[config.mk]
export PLATFORM = ihp-sg13g2
export DESIGN_NAME = hilo_mac_sequencer
export DESIGN_NICKNAME = d
export VERILOG_FILES = /design/src/rtl/hilo_mac_sequencer.sv
export SDC_FILE = /design/constraint.sdc
export NUM_CORES = 1
export LEC_CHECK = 0
export ABC_CLOCK_PERIOD_IN_PS = 9000
export BUFFER_PORTS_ARGS = -buffer_cell sg13g2_buf_2
export CAP_MARGIN = 0
export CORE_MARGIN = 17
export CORE_UTILIZATION = 30
export CTS_BUF_LIST = sg13g2_buf_8
export DETAILED_ROUTE_END_ITERATION = 8
export SLEW_MARGIN = 20
export SYNTH_ARGS = -nofsm -noshare
export SYNTH_HDL_FRONTEND = slang
export SYNTH_SLANG_ARGS = --single-unit
[constraint.sdc]
create_clock -name Clk -period 9 [get_ports Clk]
set_clock_uncertainty 0.05 [all_clocks]
set_input_delay 0.45 -clock Clk [delete_from_list [all_inputs] [get_ports Clk]]
set_output_delay 0.45 -clock Clk [all_outputs]
set_load 0.01 [all_outputs]
[src/rtl/hilo_mac_sequencer.sv]
// hilo_mac_sequencer
//   Multi-cycle HI/LO sequencer for the execute stage. Owns the HI/LO
//   register pair and runs MULT, MULTU, MADD and MSUB as a WIDTH-iteration
//   radix-2 shift-add on operand magnitudes, with the sign applied in a final
//   FIX cycle. MTHI/MTLO complete in one cycle. Stall holds MFHI/MFLO until
//   the multiply result is committed.
//
// Ports
//   Clk    in   clock, rising edge
//   Rst    in   synchronous active-high reset
//   Start  in   operation request, sampled only while Busy=0
//   Op     in   0=MULT 1=MULTU 2=MADD 3=MSUB 4=MTHI 5=MTLO 6,7=no-op
//   A      in   rs operand / MTHI-MTLO data
//   B      in   rt operand
//   MfReq  in   MFHI/MFLO present in execute this cycle
//   Busy   out  multiply in progress (registered)
//   Done   out  one-cycle pulse after HI/LO update (registered)
//   Stall  out  pipeline stall request (combinational)
//   Hi     out  HI register
//   Lo     out  LO register
module hilo_mac_sequencer #(
   parameter int unsigned WIDTH = 32,
   parameter int unsigned CNT_W = 5
) (
   input  logic             Clk,
   input  logic             Rst,
   input  logic             Start,
   input  logic [2:0]       Op,
   input  logic [WIDTH-1:0] A,
   input  logic [WIDTH-1:0] B,
   input  logic             MfReq,
   output logic             Busy,
   output logic             Done,
   output logic             Stall,
   output logic [WIDTH-1:0] Hi,
   output logic [WIDTH-1:0] Lo
);

   typedef enum logic [1:0] {S_IDLE, S_RUN, S_FIX} state_t;

   typedef enum logic [2:0] {
      OP_MULT  = 3'd0,
      OP_MULTU = 3'd1,
      OP_MADD  = 3'd2,
      OP_MSUB  = 3'd3,
      OP_MTHI  = 3'd4,
      OP_MTLO  = 3'd5,
      OP_NOP6  = 3'd6,
      OP_NOP7  = 3'd7
   } op_t;

   state_t               state;
   op_t                  op_in;
   op_t                  op_q;
   logic [WIDTH-1:0]     mcand;
   logic [WIDTH-1:0]     mplier;
   logic                 neg;
   logic [CNT_W-1:0]     cnt;
   logic [2*WIDTH-1:0]   acc;

   logic                 is_mul;
   logic                 is_signed;
   logic [WIDTH-1:0]     a_mag;
   logic [WIDTH-1:0]     b_mag;
   logic [2*WIDTH-1:0]   addend;
   logic [2*WIDTH-1:0]   prod;
   logic [2*WIDTH-1:0]   hilo_next;

   always_comb begin
      op_in     = op_t'(Op);
      is_mul    = ~Op[2];
      is_signed = (op_in != OP_MULTU);
      // Two's-complement negation leaves the most negative value unchanged,
      // which is its correct magnitude when read as unsigned.
      a_mag     = (is_signed && A[WIDTH-1]) ? -A : A;
      b_mag     = (is_signed && B[WIDTH-1]) ? -B : B;
      addend    = mplier[cnt] ? ({{WIDTH{1'b0}}, mcand} << cnt) : '0;
      prod      = neg ? -acc : acc;
      case (op_q)
         OP_MADD: hilo_next = {Hi, Lo} + prod;
         OP_MSUB: hilo_next = {Hi, Lo} - prod;
         default: hilo_next = prod;
      endcase
      // A read arriving together with a multiply launch is younger and waits.
      Stall = MfReq & (Busy | (Start & ~Busy & is_mul));
   end

   always_ff @(posedge Clk) begin
      if (Rst) begin
         state  <= S_IDLE;
         op_q   <= OP_MULT;
         mcand  <= '0;
         mplier <= '0;
         neg    <= 1'b0;
         cnt    <= '0;
         acc    <= '0;
         Hi     <= '0;
         Lo     <= '0;
         Busy   <= 1'b0;
         Done   <= 1'b0;
      end else begin
         Done <= 1'b0;
         case (state)
            S_IDLE: begin
               if (Start) begin
                  case (op_in)
                     OP_MULT, OP_MULTU, OP_MADD, OP_MSUB: begin
                        mcand  <= a_mag;
                        mplier <= b_mag;
                        neg    <= is_signed & (A[WIDTH-1] ^ B[WIDTH-1]);
                        op_q   <= op_in;
                        acc    <= '0;
                        cnt    <= '0;
                        Busy   <= 1'b1;
                        state  <= S_RUN;
                     end
                     OP_MTHI: begin
                        Hi   <= A;
                        Done <= 1'b1;
                     end
                     OP_MTLO: begin
                        Lo   <= A;
                        Done <= 1'b1;
                     end
                     default: ;
                  endcase
               end
            end
            S_RUN: begin
               acc <= acc + addend;
               cnt <= cnt + CNT_W'(1);
               if (cnt == CNT_W'(WIDTH - 1)) state <= S_FIX;
            end
            S_FIX: begin
               {Hi, Lo} <= hilo_next;
               Done     <= 1'b1;
               Busy     <= 1'b0;
               state    <= S_IDLE;
            end
            default: state <= S_IDLE;
         endcase
      end
   end

endmodule

* Yosys cells after proc, flatten, opt, wreduce, memory -nomap -nowiden
Cells that the tools add are included.
Operators by class: add/subtract/negate cells 7, magnitude comparators 1, equality and inequality tests 16, shift operators 1, multiplexer cells 29, bitwise logic cells 8, reductions and logical operators 14
Operator list (count):
- 2-to-1 mux 64 bit | 4
- one-hot mux 64 bit (2 select lines) | 2
- 2-to-1 mux 32 bit | 6
- adder 64 bit | 2
- one-hot mux 32 bit (2 select lines) | 2
- negation 32 bit | 2
- negation 64 bit | 1
- << shifter 32 x 5 -> 64 bit | 1
- subtractor 64 bit | 1
- AND reduction 3 bit | 6
- equality test 3 x 2 -> 1 bit (second input constant) | 4
- 2-to-1 mux 5 bit | 2
- one-hot mux 5 bit (2 select lines) | 1
- equality test 3 bit (second input constant) | 2
- less-than comparator 5 x 6 -> 1 bit (second input constant) | 1
- 2-to-1 mux 2 bit | 3
- != test 2 x 1 -> 1 bit (second input constant) | 3
- adder 5 x 1 -> 5 bit (second input constant) | 1
- binary-select mux 1 bit (select 5 bit) | 1
- equality test 5 bit (second input constant) | 1
- 2-to-1 mux 1 bit | 5
- AND 1 bit | 4
- != test 2 bit (second input constant) | 2
- one-hot mux 1 bit (2 select lines) | 2
- 14 further kinds | 17
Word-level totals: register bits after elaboration 205, output and inout bits 67, word-level logic and storage cells 87

* Logic depth before layout (Yosys ltp)
Gate-level depths: netlist (run 1).
depth after elaboration 5, depth in mapped cells 45, gate-level depth less buffers 31

* Worst setup path before layout (run 1)
OpenSTA, ideal clock, no wires.
kind register -> register, from register acc[13], to register Hi[30], library setup time 138 ps, arrival 4431 ps, setup slack 4381 ps, stages on the path, launching flop included 43, path through dfrbpq_1 -> buf_16 -> nor4_2 -> and4_1 -> buf_8 -> nand4_1 -> buf_4 -> nor4_2 -> buf_8 -> nand2_2 -> buf_8 -> nor3_2 -> nand2b_2 -> buf_4 -> nand2b_2 -> nand2b_2 -> nor3_2 -> buf_8 -> [... 7 more ...] -> buf_4 -> or2_2 -> buf_8 -> nor2_2 -> nor2_2 -> xnor2_1 -> xnor2_1 -> or2_1 -> a21oi_2 -> o21ai_1 -> a22oi_1 -> o21ai_1 -> a21o_1 -> buf_4 -> a221oi_1 -> nor4_2 -> a21o_1 -> a221oi_1
Between the ends: longest elaborated chain between the ends 5
RTL lines:
- start, declared | line 59 | logic [2*WIDTH-1:0] acc;
- start signal, assigned | line 130 | acc <= acc + addend;
- negation 64 bit | line 78 | prod = neg ? -acc : acc;
- 2-to-1 mux 64 bit * | line 78
- subtractor 64 bit or adder 64 bit (tied branches) | line 81, 80
- one-hot mux 64 bit (2 select lines) * | line 79 | case (op_q)
- one-hot mux 32 bit (2 select lines) * | line 103 | case (state)
- end signal, assigned | line 135 | {Hi, Lo} <= hilo_next;
- end, declared | line 35 | output logic [WIDTH-1:0] Hi,
Every way passes the cells marked *; elsewhere a longest branch is shown, timed or not. A chain may end at the register's enable or synchronous reset.

==> impl_metrics.toml, run 1 <==
[timing]
final_max_slew_viol_count = 0
period_needed_ns = 6.19
rsz0062_at_grt = "no"
final.period_utilization = 0.688
fmax_ghz = 0.161
worst_pin_slew_ns = 0.744
slew_headroom = 0.703
final_hold_viol_count = 0
setup_tns_ns = 0
finalSetupViolCount = 0
drv_fanout = 0
setup_slack_ns = 2.81

[yosys]
yosys_register_bits = 205
syn-instance-count = 4157
synth_top_cell_area_share = 0.200
ys_warn_count = 1
synthDistinctLibCells = 41
synth_ff_type = "dfrbpq_1"
synth.cell_area_um2 = 50200
synth_area_leaders = "dfrbpq_1 (20%), nor2_1 (8.3%), xnor2_1 (7.8%), o21ai_1 (7.7%), nand2_1 (5.6%)"
seq_area_frac_synth = 0.200
avgSynthCellArea_um2 = 12.1
synth_top_cell_by_area = "dfrbpq_1"

[routing]
drt_iter0_drc = 2232
avgRoutedWirePerCell_um = 31.3
dr_wl_metal4_um = 6600
drcViolationCount = 0
routed_wl_um = 136000
wirelength_metal2_um = 62000
dr_wl_metal3_um = 66400
dr.pass1.iters = 5
vias = 29200
highest_layer = "Metal5"
via_per_inst = 6.72
antenna_left = 0

[floorplanning]
initial_core_util = 0.304
rows = 107
core_um2 = 165000
ios = 138
n_tap_cell = 0
die-area_um2 = 196000
die_h_um = 443
die_w_um = 443

[placement]
gp_congestion = 0.544
dp_hpwl_um = 112000
portBuffers = 137
dp_slack_ns = 2.98

[grt]
grt_start_max_net_pins = 9
grt_pass1_wl_um = 199000
grt_usage = 0.0860
first_global_vias = 27900
antenna_found_initial = 0
gr-total-overflow = 0

[cells_and_area]
fin_nets = 4402
antennaDiodeCount = 0
synthToLayoutAreaGrowth_pct = 0.593
drive_gt1_frac = 0.0537

[pwr]
p_leak_nw = 7300
ir_drop_mv = 1.69
powerDensity_nw_per_um2 = 50.5
combPwrFrac = 0.275
pwr-share-clk = 0.218
p_sw_frac = 0.286
switchingPower_mw = 0.729
intPower_mw = 1.81
p_seq_frac = 0.507

[cts]
clockBufferDepth = 3
cts_buffers = 32
ctsResizeCount = 0
clock_sinks = 205
clk_latency_ns = 0.30
cts_tree = "done"
cts-root-buf = "buf_8"
post-cts-setup-buffer-count = 0
clkTransAtPathRegs_ns = 0.04
cts.htree.levels = 2
cts_hold_buffers = 0

[critical_path]
startpoint_type = "flip-flop"
ff2ff_path_depth = 34
cpMostUsedCell = "a221oi_1"
cpPeakStageDelay_ns = 0.32
crit_path_end_kind = "flip-flop"
worstPathArrival_ns = 6.32
startpoint = "op_q[0]$_SDFFE_PP0P_"
cp.required_ns = 9.13
path_max_fanout = 8
slowest_stage = "a221oi_1"
critPathKind = "flip-flop to flip-flop"
r2r-start = "op_q[0]$_SDFFE_PP0P_"
r2r_slack_ns = 2.81
r2r_end = "Hi[30]$_SDFFE_PP0P_"
crit_end = "Hi[30]$_SDFFE_PP0P_"

[run_status]
status = "finished, final reports clean"

[job]
maxCapViolCount = 0

[worst_hold_path]
hold_class = "flip-flop to flip-flop"
==> layout by cell type, fill, tap and decap left out, types with 114 or more instances in the layout <==
master,count
nor2_1,572
nor3_1,171
nand2_1,390
xnor2_1,269
buf_1,371
a22oi_1,161
inv_1,118
a21oi_1,293
buf_2,137
o21ai_1,425
nand3_1,141
tiehi,205
dfrbpq_1,205
xor2_1,114
==> worst max-delay path, delay by kind of cell, from the launching register on <==
kind | cells | cell delay, ns
xor gates and xnor gates | 1 | 0.31
AOI/OAI and AO/OA | 21 | 3.25
and+or+nand+nor | 7 | 1.19
buffers and inverters | 5 | 1.02
DFF | 1 | 0.25
==> cell usage after synthesis, types with 5 or more instances <==
library cell / count
a21o_1: 81
a21oi_1: 293
a21oi_2: 7
a221oi_1: 82
a22oi_1: 161
and2_1: 78
and3_1: 20
and4_1: 13
buf_1: 365
buf_2: 56
buf_4: 88
buf_8: 59
dfrbpq_1: 205
inv_1: 113
inv_2: 16
mux2_1: 109
mux4_1: 35
nand2_1: 390
nand2_2: 8
nand2b_1: 69
nand2b_2: 5
nand3_1: 141
nand3b_1: 16
nand4_1: 38
nor2_1: 572
nor2_2: 7
nor2b_1: 58
nor3_1: 171
nor3_2: 9
nor4_1: 17
o21ai_1: 425
or2_1: 28
or3_1: 19
or4_1: 7
xnor2_1: 269
xor2_1: 114
==> kinds of logic (layout without fill, tap and decap cells) <==
family / count (synthesis) / after routing / share of synthesized area
other: 1 / 205 / 0.000145
muxes: 144 / 144 / 0.0660
buffers and inverters: 701 / 678 / 0.133
and+or+nand+nor: 1674 / 1674 / 0.279
xor gates and xnor gates: 383 / 383 / 0.111
DFF: 205 / 205 / 0.200
AOI/OAI and AO/OA: 1049 / 1049 / 0.211
==> sequential cells by signal, summed over array words and instances (netlist names) <==
name	cells
neg	1
mcand	32
state	2
mplier	32
Done	1
Busy	1
op_q	3
cnt	5
Hi	32
acc	64
Lo	32
==> final cells by class <==
| cell class | count | area, um2 |
|---|---|---|
| clock buffer | 33 | 778 |
| clock inverter | 8 | 49.0 |
| fill | 11400 | 115000 |
| inverter | 129 | 731 |
| multi-input combinational | 3250 | 33500 |
| sequential | 205 | 10000 |
| tie | 205 | 1490 |
| timing repair buffer | 508 | 3940 |
==> power by group through the flow <==
stage | Clock [mW] | Sequential (mW) | Combinational [mW]
after floorplan | 0 | 1.29 | 0.568
after global placement | 0 | 1.30 | 0.680
after detailed placement | 0 | 1.30 | 0.686
after CTS | 0.553 | 1.29 | 0.689
after global routing | 0.587 | 1.29 | 0.769
final | 0.555 | 1.29 | 0.702
==> per-layer routing <==
metal | vias to the layer above | global-route usage
Metal1 | 14400 | -
Metal4 | 38 | 0.00176
Metal5 | - | 0.000586
Metal2 | 13600 | 0.190
Metal3 | 1104 | 0.155
==> worst min path at each step <==
stage,startpoint,to,slack (ns),depth (start not counted)
after floorplan,mplier[31]$_SDFFE_PP0P_,mplier[31]$_SDFFE_PP0P_,0.22,2
after global placement,mplier[0]$_SDFFE_PP0P_,mplier[0]$_SDFFE_PP0P_,0.24,2
after detailed placement,op_q[2]$_SDFFE_PP0P_,op_q[2]$_SDFFE_PP0P_,0.24,1
after CTS,B[0],mplier[0]$_SDFFE_PP0P_,0.25,3
after global routing,B[0],mplier[0]$_SDFFE_PP0P_,0.26,3
final,mplier[0]$_SDFFE_PP0P_,mplier[0]$_SDFFE_PP0P_,0.26,2
==> through the flow <==
stage / hold WS (ns) / instance area, um2 / power (mW) / utilization / std cells
after floorplan: 0.223 / 51700 / 1.86 / - / 4361
after global placement: 0.239 / 49700 / 1.98 / 0.301 / 4297
after detailed placement: 0.244 / 49700 / 1.99 / 0.301 / 4297
after CTS: 0.248 / 50500 / 2.53 / 0.306 / 4338
after global routing: 0.256 / 50500 / 2.65 / 0.306 / 4338
final: 0.256 / 50500 / 2.55 / 0.306 / 4338
Note: power is estimated with default switching activity, not from simulation.
==> inputs of run 2 (changes only) <==
- ABC_CLOCK_PERIOD_IN_PS: 9000 -> 6300
- clock period: 9 -> 6.3 ns (I/O delays scaled with it)
==> run 2 against run 1 <==
Compared with the run above:
- via count down 1.0%
- non-clock buffer count increased by 4
- worst setup slack worse by 2.4 ns
- sequential power grew 43%
- die area stayed put
- maximum frequency increased by 6.0%
- sequential share of layout area about the same
- clock-buffer cell count up 1
- global-route usage hardly changed
- final area hardly changed
- cell count barely moved
- critical path type unchanged
- largest power group unchanged
==> impl_metrics.toml, run 2 (same netlist as run 1, synthesis figures left out) <==
[cells_and_area]
drive_gt1_frac = 0.0546
synthToLayoutAreaGrowth_pct = 0.676
antennaDiodeCount = 0
mostFrequentLayoutCell = "nor2_1"
largest_reg_flops = 64
layout_common_cells = "nor2_1 (572), o21ai_1 (425), nand2_1 (390)"
top_register = "acc"
fin_nets = 4406

[cts]
cts-root-buf = "buf_8"
clockBufferDepth = 3
cts_buffers = 32
clkTransAtPathRegs_ns = 0.03
cts_tree = "done"
clk_latency_ns = 0.32
cts.htree.levels = 2
clock_sinks = 205

[grt]
first_global_vias = 27700
gr-total-overflow = 0
antenna_found_initial = 0
grt_pass1_wl_um = 199000
grt_start_max_net_pins = 9
grt_usage = 0.0859

[placement]
portBuffers = 137
gp_congestion = 0.531
dp_hpwl_um = 112000

[pwr]
ir_drop_mv = 1.99
p_leak_nw = 7290
total_power_mw = 3.63
switchingPower_mw = 1.02
powerDensity_nw_per_um2 = 71.8
pwr-share-clk = 0.217
p_seq_frac = 0.508
intPower_mw = 2.60
combPwrFrac = 0.275
p_sw_frac = 0.282

[critical_path]
crit_path_end_kind = "flip-flop"
critPathKind = "flip-flop to flip-flop"
worstPathArrival_ns = 5.96
startpoint_type = "flip-flop"
slowest_stage = "dfrbpq_1"
path_max_fanout = 8
cp.required_ns = 6.42
worstPathBufferInverterCount = 4
cpPeakStageDelay_ns = 0.29
crit_family = "simple AND/OR/NAND/NOR gates"

[routing]
vias = 28900
antenna_left = 0
dr.pass1.iters = 5
avgRoutedWirePerCell_um = 31.0
via_per_inst = 6.65
drt_iter0_drc = 2112
drcViolationCount = 0
routed_wl_um = 135000

[timing]
worst_pin_slew_ns = 0.749
fmax_ghz = 0.171
final_max_slew_viol_count = 0
finalSetupViolCount = 0
period_needed_ns = 5.84
slew_headroom = 0.701
holdWs_ns = 0.171
setup_tns_ns = 0
drv_fanout = 0
rsz0062_at_grt = "no"
final.period_utilization = 0.928
final_hold_viol_count = 0

[run_status]
status = "finished, final reports clean"

[floorplanning]
rows = 107
ios = 138
core_um2 = 165000
die_w_um = 443
initial_core_util = 0.304
die-area_um2 = 196000
n_tap_cell = 0
die_h_um = 443

[job]
maxCapViolCount = 0

[worst_hold_path]
hold_class = "input pin to flip-flop"
run 2: power by group through the flow:
stage | sequential, mW | clock, mW | combinational [mW]
5_1_grt | 1.85 | 0.840 | 1.10
6_report | 1.85 | 0.788 | 0.998
2_1_floorplan | 1.84 | 0 | 0.811
3_5_place_dp | 1.86 | 0 | 0.977
3_3_place_gp | 1.86 | 0 | 0.970
4_1_cts | 1.84 | 0.789 | 0.983
run 2: final cells by class:
class | count | area, um2
clock buffers | 34 | 802
clock inverters | 5 | 32.7
fillers | 11400 | 115000
inverters | 129 | 731
multi-input cells | 3250 | 33500
flip-flops and latches | 205 | 10000
tie cells | 205 | 1490
repair buffers | 512 | 3970
run 2: worst paths after layout:
path | to | cells past startpoint | slack (ns) | startpoint
worst max-delay path | acc[63]$_SDFFE_PP0P_ | 33 | 0.46 | cnt[1]$_SDFFE_PP0P_
worst min-delay path | mplier[0]$_SDFFE_PP0P_ | 3 | 0.17 | B[0]
worst max register to register | acc[63]$_SDFFE_PP0P_ | 33 | 0.46 | cnt[1]$_SDFFE_PP0P_
worst min register to register | mplier[0]$_SDFFE_PP0P_ | 2 | 0.25 | mplier[0]$_SDFFE_PP0P_
run 2: through the flow:
stage	instance area [um2]	cells	setup WS [ns]	utilization
3_5_place_dp	49700	4301	0.590	0.301
2_1_floorplan	51700	4361	1.68	-
6_report	50600	4340	0.455	0.306
4_1_cts	50500	4340	0.543	0.306
3_3_place_gp	49700	4301	0.680	0.301
5_1_grt	50600	4340	0.00783	0.306
run 2: worst reg2reg max path, delay by kind of cell, from the launching register on:
family | cells | stage delay, ns
and+or+nand+nor | 13 | 1.99
AOI/OAI and AO/OA | 11 | 1.43
buffers and inverters | 4 | 0.97
muxes | 3 | 0.70
DFF | 1 | 0.29
xor gates and xnor gates | 2 | 0.25
run 2: metal layers:
layer	track usage	up-vias	wire length, um
Metal1	-	14400	-
Metal2	0.192	13400	61500
Metal4	0.00135	18	7060
Metal3	0.153	1072	65900
Metal5	0	-	218
run 2: what timing repair did:
action	in CTS	in global routing
gates resized for setup	0	1
endpoints found under the setup margin	0	1
endpoints found under the hold margin	0	0
hold buffers	0	0
setup buffers	0	0
==> inputs of run 3 (changes only) <==
- ABC_CLOCK_PERIOD_IN_PS: 6300 -> 7100
- CELL_PAD_IN_SITES_DETAIL_PLACEMENT: not set -> 1
- CELL_PAD_IN_SITES_GLOBAL_PLACEMENT: not set -> 2
- CTS_CLUSTER_SIZE: not set -> 4
- PLACE_DENSITY_LB_ADDON: not set -> 0.1
- clock period: 6.3 -> 7.1 ns (I/O delays scaled with it)
==> run 3 against run 2 <==
Compared with the run above:
- first-iteration DRC count is 34% lower
- worst hold slack worse by 0.0046 ns
- register-to-register slack improved by 0.39 ns
- global-route usage increased by 2.0 points
- cell count grew 0.76%
- power is 1.7% higher
- maximum frequency is 6.5% lower
- combinational power decreased by 7.1%
- worst setup slack gained 0.39 ns
- highest routed layer unchanged
- critical path type unchanged
- final area is 1.5% higher
- utilization is 0.46 points higher
==> impl_metrics.toml, run 3 (same netlist as run 1, synthesis figures left out) <==
[placement]
portBuffers = 137
gp_congestion = 0.487
dp_hpwl_um = 135000

[worst_hold_path]
hold_class = "input pin to flip-flop"
min_from = "B[0]"
hold_path_end = "mplier[0]$_SDFFE_PP0P_"
min_delay_path_depth = 3

[timing]
drv_fanout = 0
final_max_slew_viol_count = 0
final.period_utilization = 0.880
final_hold_viol_count = 0
worst_pin_slew_ns = 0.734
period_needed_ns = 6.25
fmax_ghz = 0.160
finalSetupViolCount = 0
slew_headroom = 0.707
rsz0062_at_grt = "no"
setup_tns_ns = 0

[cts]
ctsResizeCount = 0
clockBufferDepth = 3
clk_latency_ns = 0.36
clock_sinks = 205
clkTransAtPathRegs_ns = 0.03
cts.htree.levels = 3
cts_tree = "done"
cts-root-buf = "buf_8"
post-cts-setup-buffer-count = 0
cts_hold_buffers = 0
cts_buffers = 61

[pwr]
combPwrFrac = 0.251
p_seq_frac = 0.444
pwr-share-clk = 0.304
powerDensity_nw_per_um2 = 72.0
ir_drop_mv = 2.18
intPower_mw = 2.63
switchingPower_mw = 1.06
p_leak_nw = 6890
p_sw_frac = 0.287
total_power_mw = 3.69

[cells_and_area]
mostFrequentLayoutCell = "nor2_1"
largest_reg_flops = 64
layout_common_cells = "nor2_1 (572), o21ai_1 (425), nand2_1 (390)"
fillers = 12700
synthToLayoutAreaGrowth_pct = 2.18
seq_area_um2 = 10000
multi_input_area_um2 = 33500
top_register = "acc"
fin_nets = 4439
drive_gt1_frac = 0.0613

[floorplanning]
die_w_um = 443
core_um2 = 165000
die-area_um2 = 196000
ios = 138
n_tap_cell = 0
initial_core_util = 0.304
rows = 107
die_h_um = 443

[critical_path]
cp.required_ns = 7.25
startpoint = "cnt[2]$_SDFFE_PP0P_"
worstPathArrival_ns = 6.40
slowest_stage = "nand3_1"
path_max_fanout = 8
r2r-start = "cnt[2]$_SDFFE_PP0P_"
r2r_slack_ns = 0.85
cpPeakStageDelay_ns = 0.46
critPathKind = "flip-flop to flip-flop"
startpoint_type = "flip-flop"
ff2ff_path_depth = 33
cpMostUsedCell = "o21ai_1"
crit_path_end_kind = "flip-flop"
r2r_end = "acc[63]$_SDFFE_PP0P_"

[routing]
drcViolationCount = 0
avgRoutedWirePerCell_um = 37.3
vias = 28500
drt_iter0_drc = 1399
via_per_inst = 6.51
dr.pass1.iters = 5
antenna_left = 0
routed_wl_um = 163000

[grt]
grt_use_metal2 = 0.231
use_metal4 = 0.00184
first_global_vias = 30000
grt_usage = 0.106
grt_busiest_layer = "Metal2"
grt_use_metal3 = 0.191
grt_pass1_wl_um = 236000
grt_start_max_net_pins = 9
gr-total-overflow = 0
antenna_found_initial = 3

[run_status]
status = "finished, final reports clean"

[job]
maxCapViolCount = 0
-- run 3: changes by cell type in the layout (fill, tap and decap cells not counted), sizes merged --
cell / before / now
antennanp: 0 / 1
inv: 134 / 131
buf: 546 / 581
-- run 3: area by class of cell --
type                       count  area share
timing repair buffer         516      0.0781
multi-input combinational   3250       0.653
tie                          205      0.0290
sequential                   205       0.196
clock inverter                 2    0.000248
antenna                        1    0.000106
inverter                     129      0.0143
clock buffer                  65      0.0299
-- run 3: worst max path at each step --
stage	cells after the start	to	slack, ns
4_1_cts	33	acc[63]$_SDFFE_PP0P_	0.91
3_3_place_gp	33	acc[63]$_SDFFE_PP0P_	0.98
2_1_floorplan	42	Hi[30]$_SDFFE_PP0P_	2.48
5_1_grt	33	acc[63]$_SDFFE_PP0P_	0.32
6_report	33	acc[63]$_SDFFE_PP0P_	0.85
3_5_place_dp	33	acc[63]$_SDFFE_PP0P_	0.91
-- run 3: metal layers --
layer	vias up	wire, um
Metal5	-	575
Metal4	23	3050
Metal3	339	81000
Metal2	13600	78500
Metal1	14500	-
-- run 3: per-stage QoR --
stage	hold slack [ns]	cells	utilization	setup slack, ns	area [um2]
5_1_grt	0.0839	4372	0.311	0.324	51300
3_3_place_gp	0.239	4305	0.301	0.976	49800
3_5_place_dp	0.248	4305	0.301	0.913	49800
4_1_cts	0.0823	4372	0.311	0.908	51300
2_1_floorplan	0.223	4361	-	2.48	51700
6_report	0.167	4373	0.311	0.849	51300
-- run 3: worst max-delay path, delay by kind of cell, from the launching register on --
kind,cells,cell delay [ns]
compound gates,15,2.19
xor+xnor,1,0.09
simple gates,13,2.31
flops,1,0.28
buf+inv,2,0.56
mux,2,0.62
-- run 3: power groups by stage --
stage               combinational (mW)  sequential, mW  clock (mW)
floorplan                        0.720            1.64           0
global placement                 0.929            1.65           0
detailed placement               0.927            1.66           0
CTS                              0.932            1.64        1.13
global route                      1.03            1.65        1.20
finish                           0.927            1.64        1.12
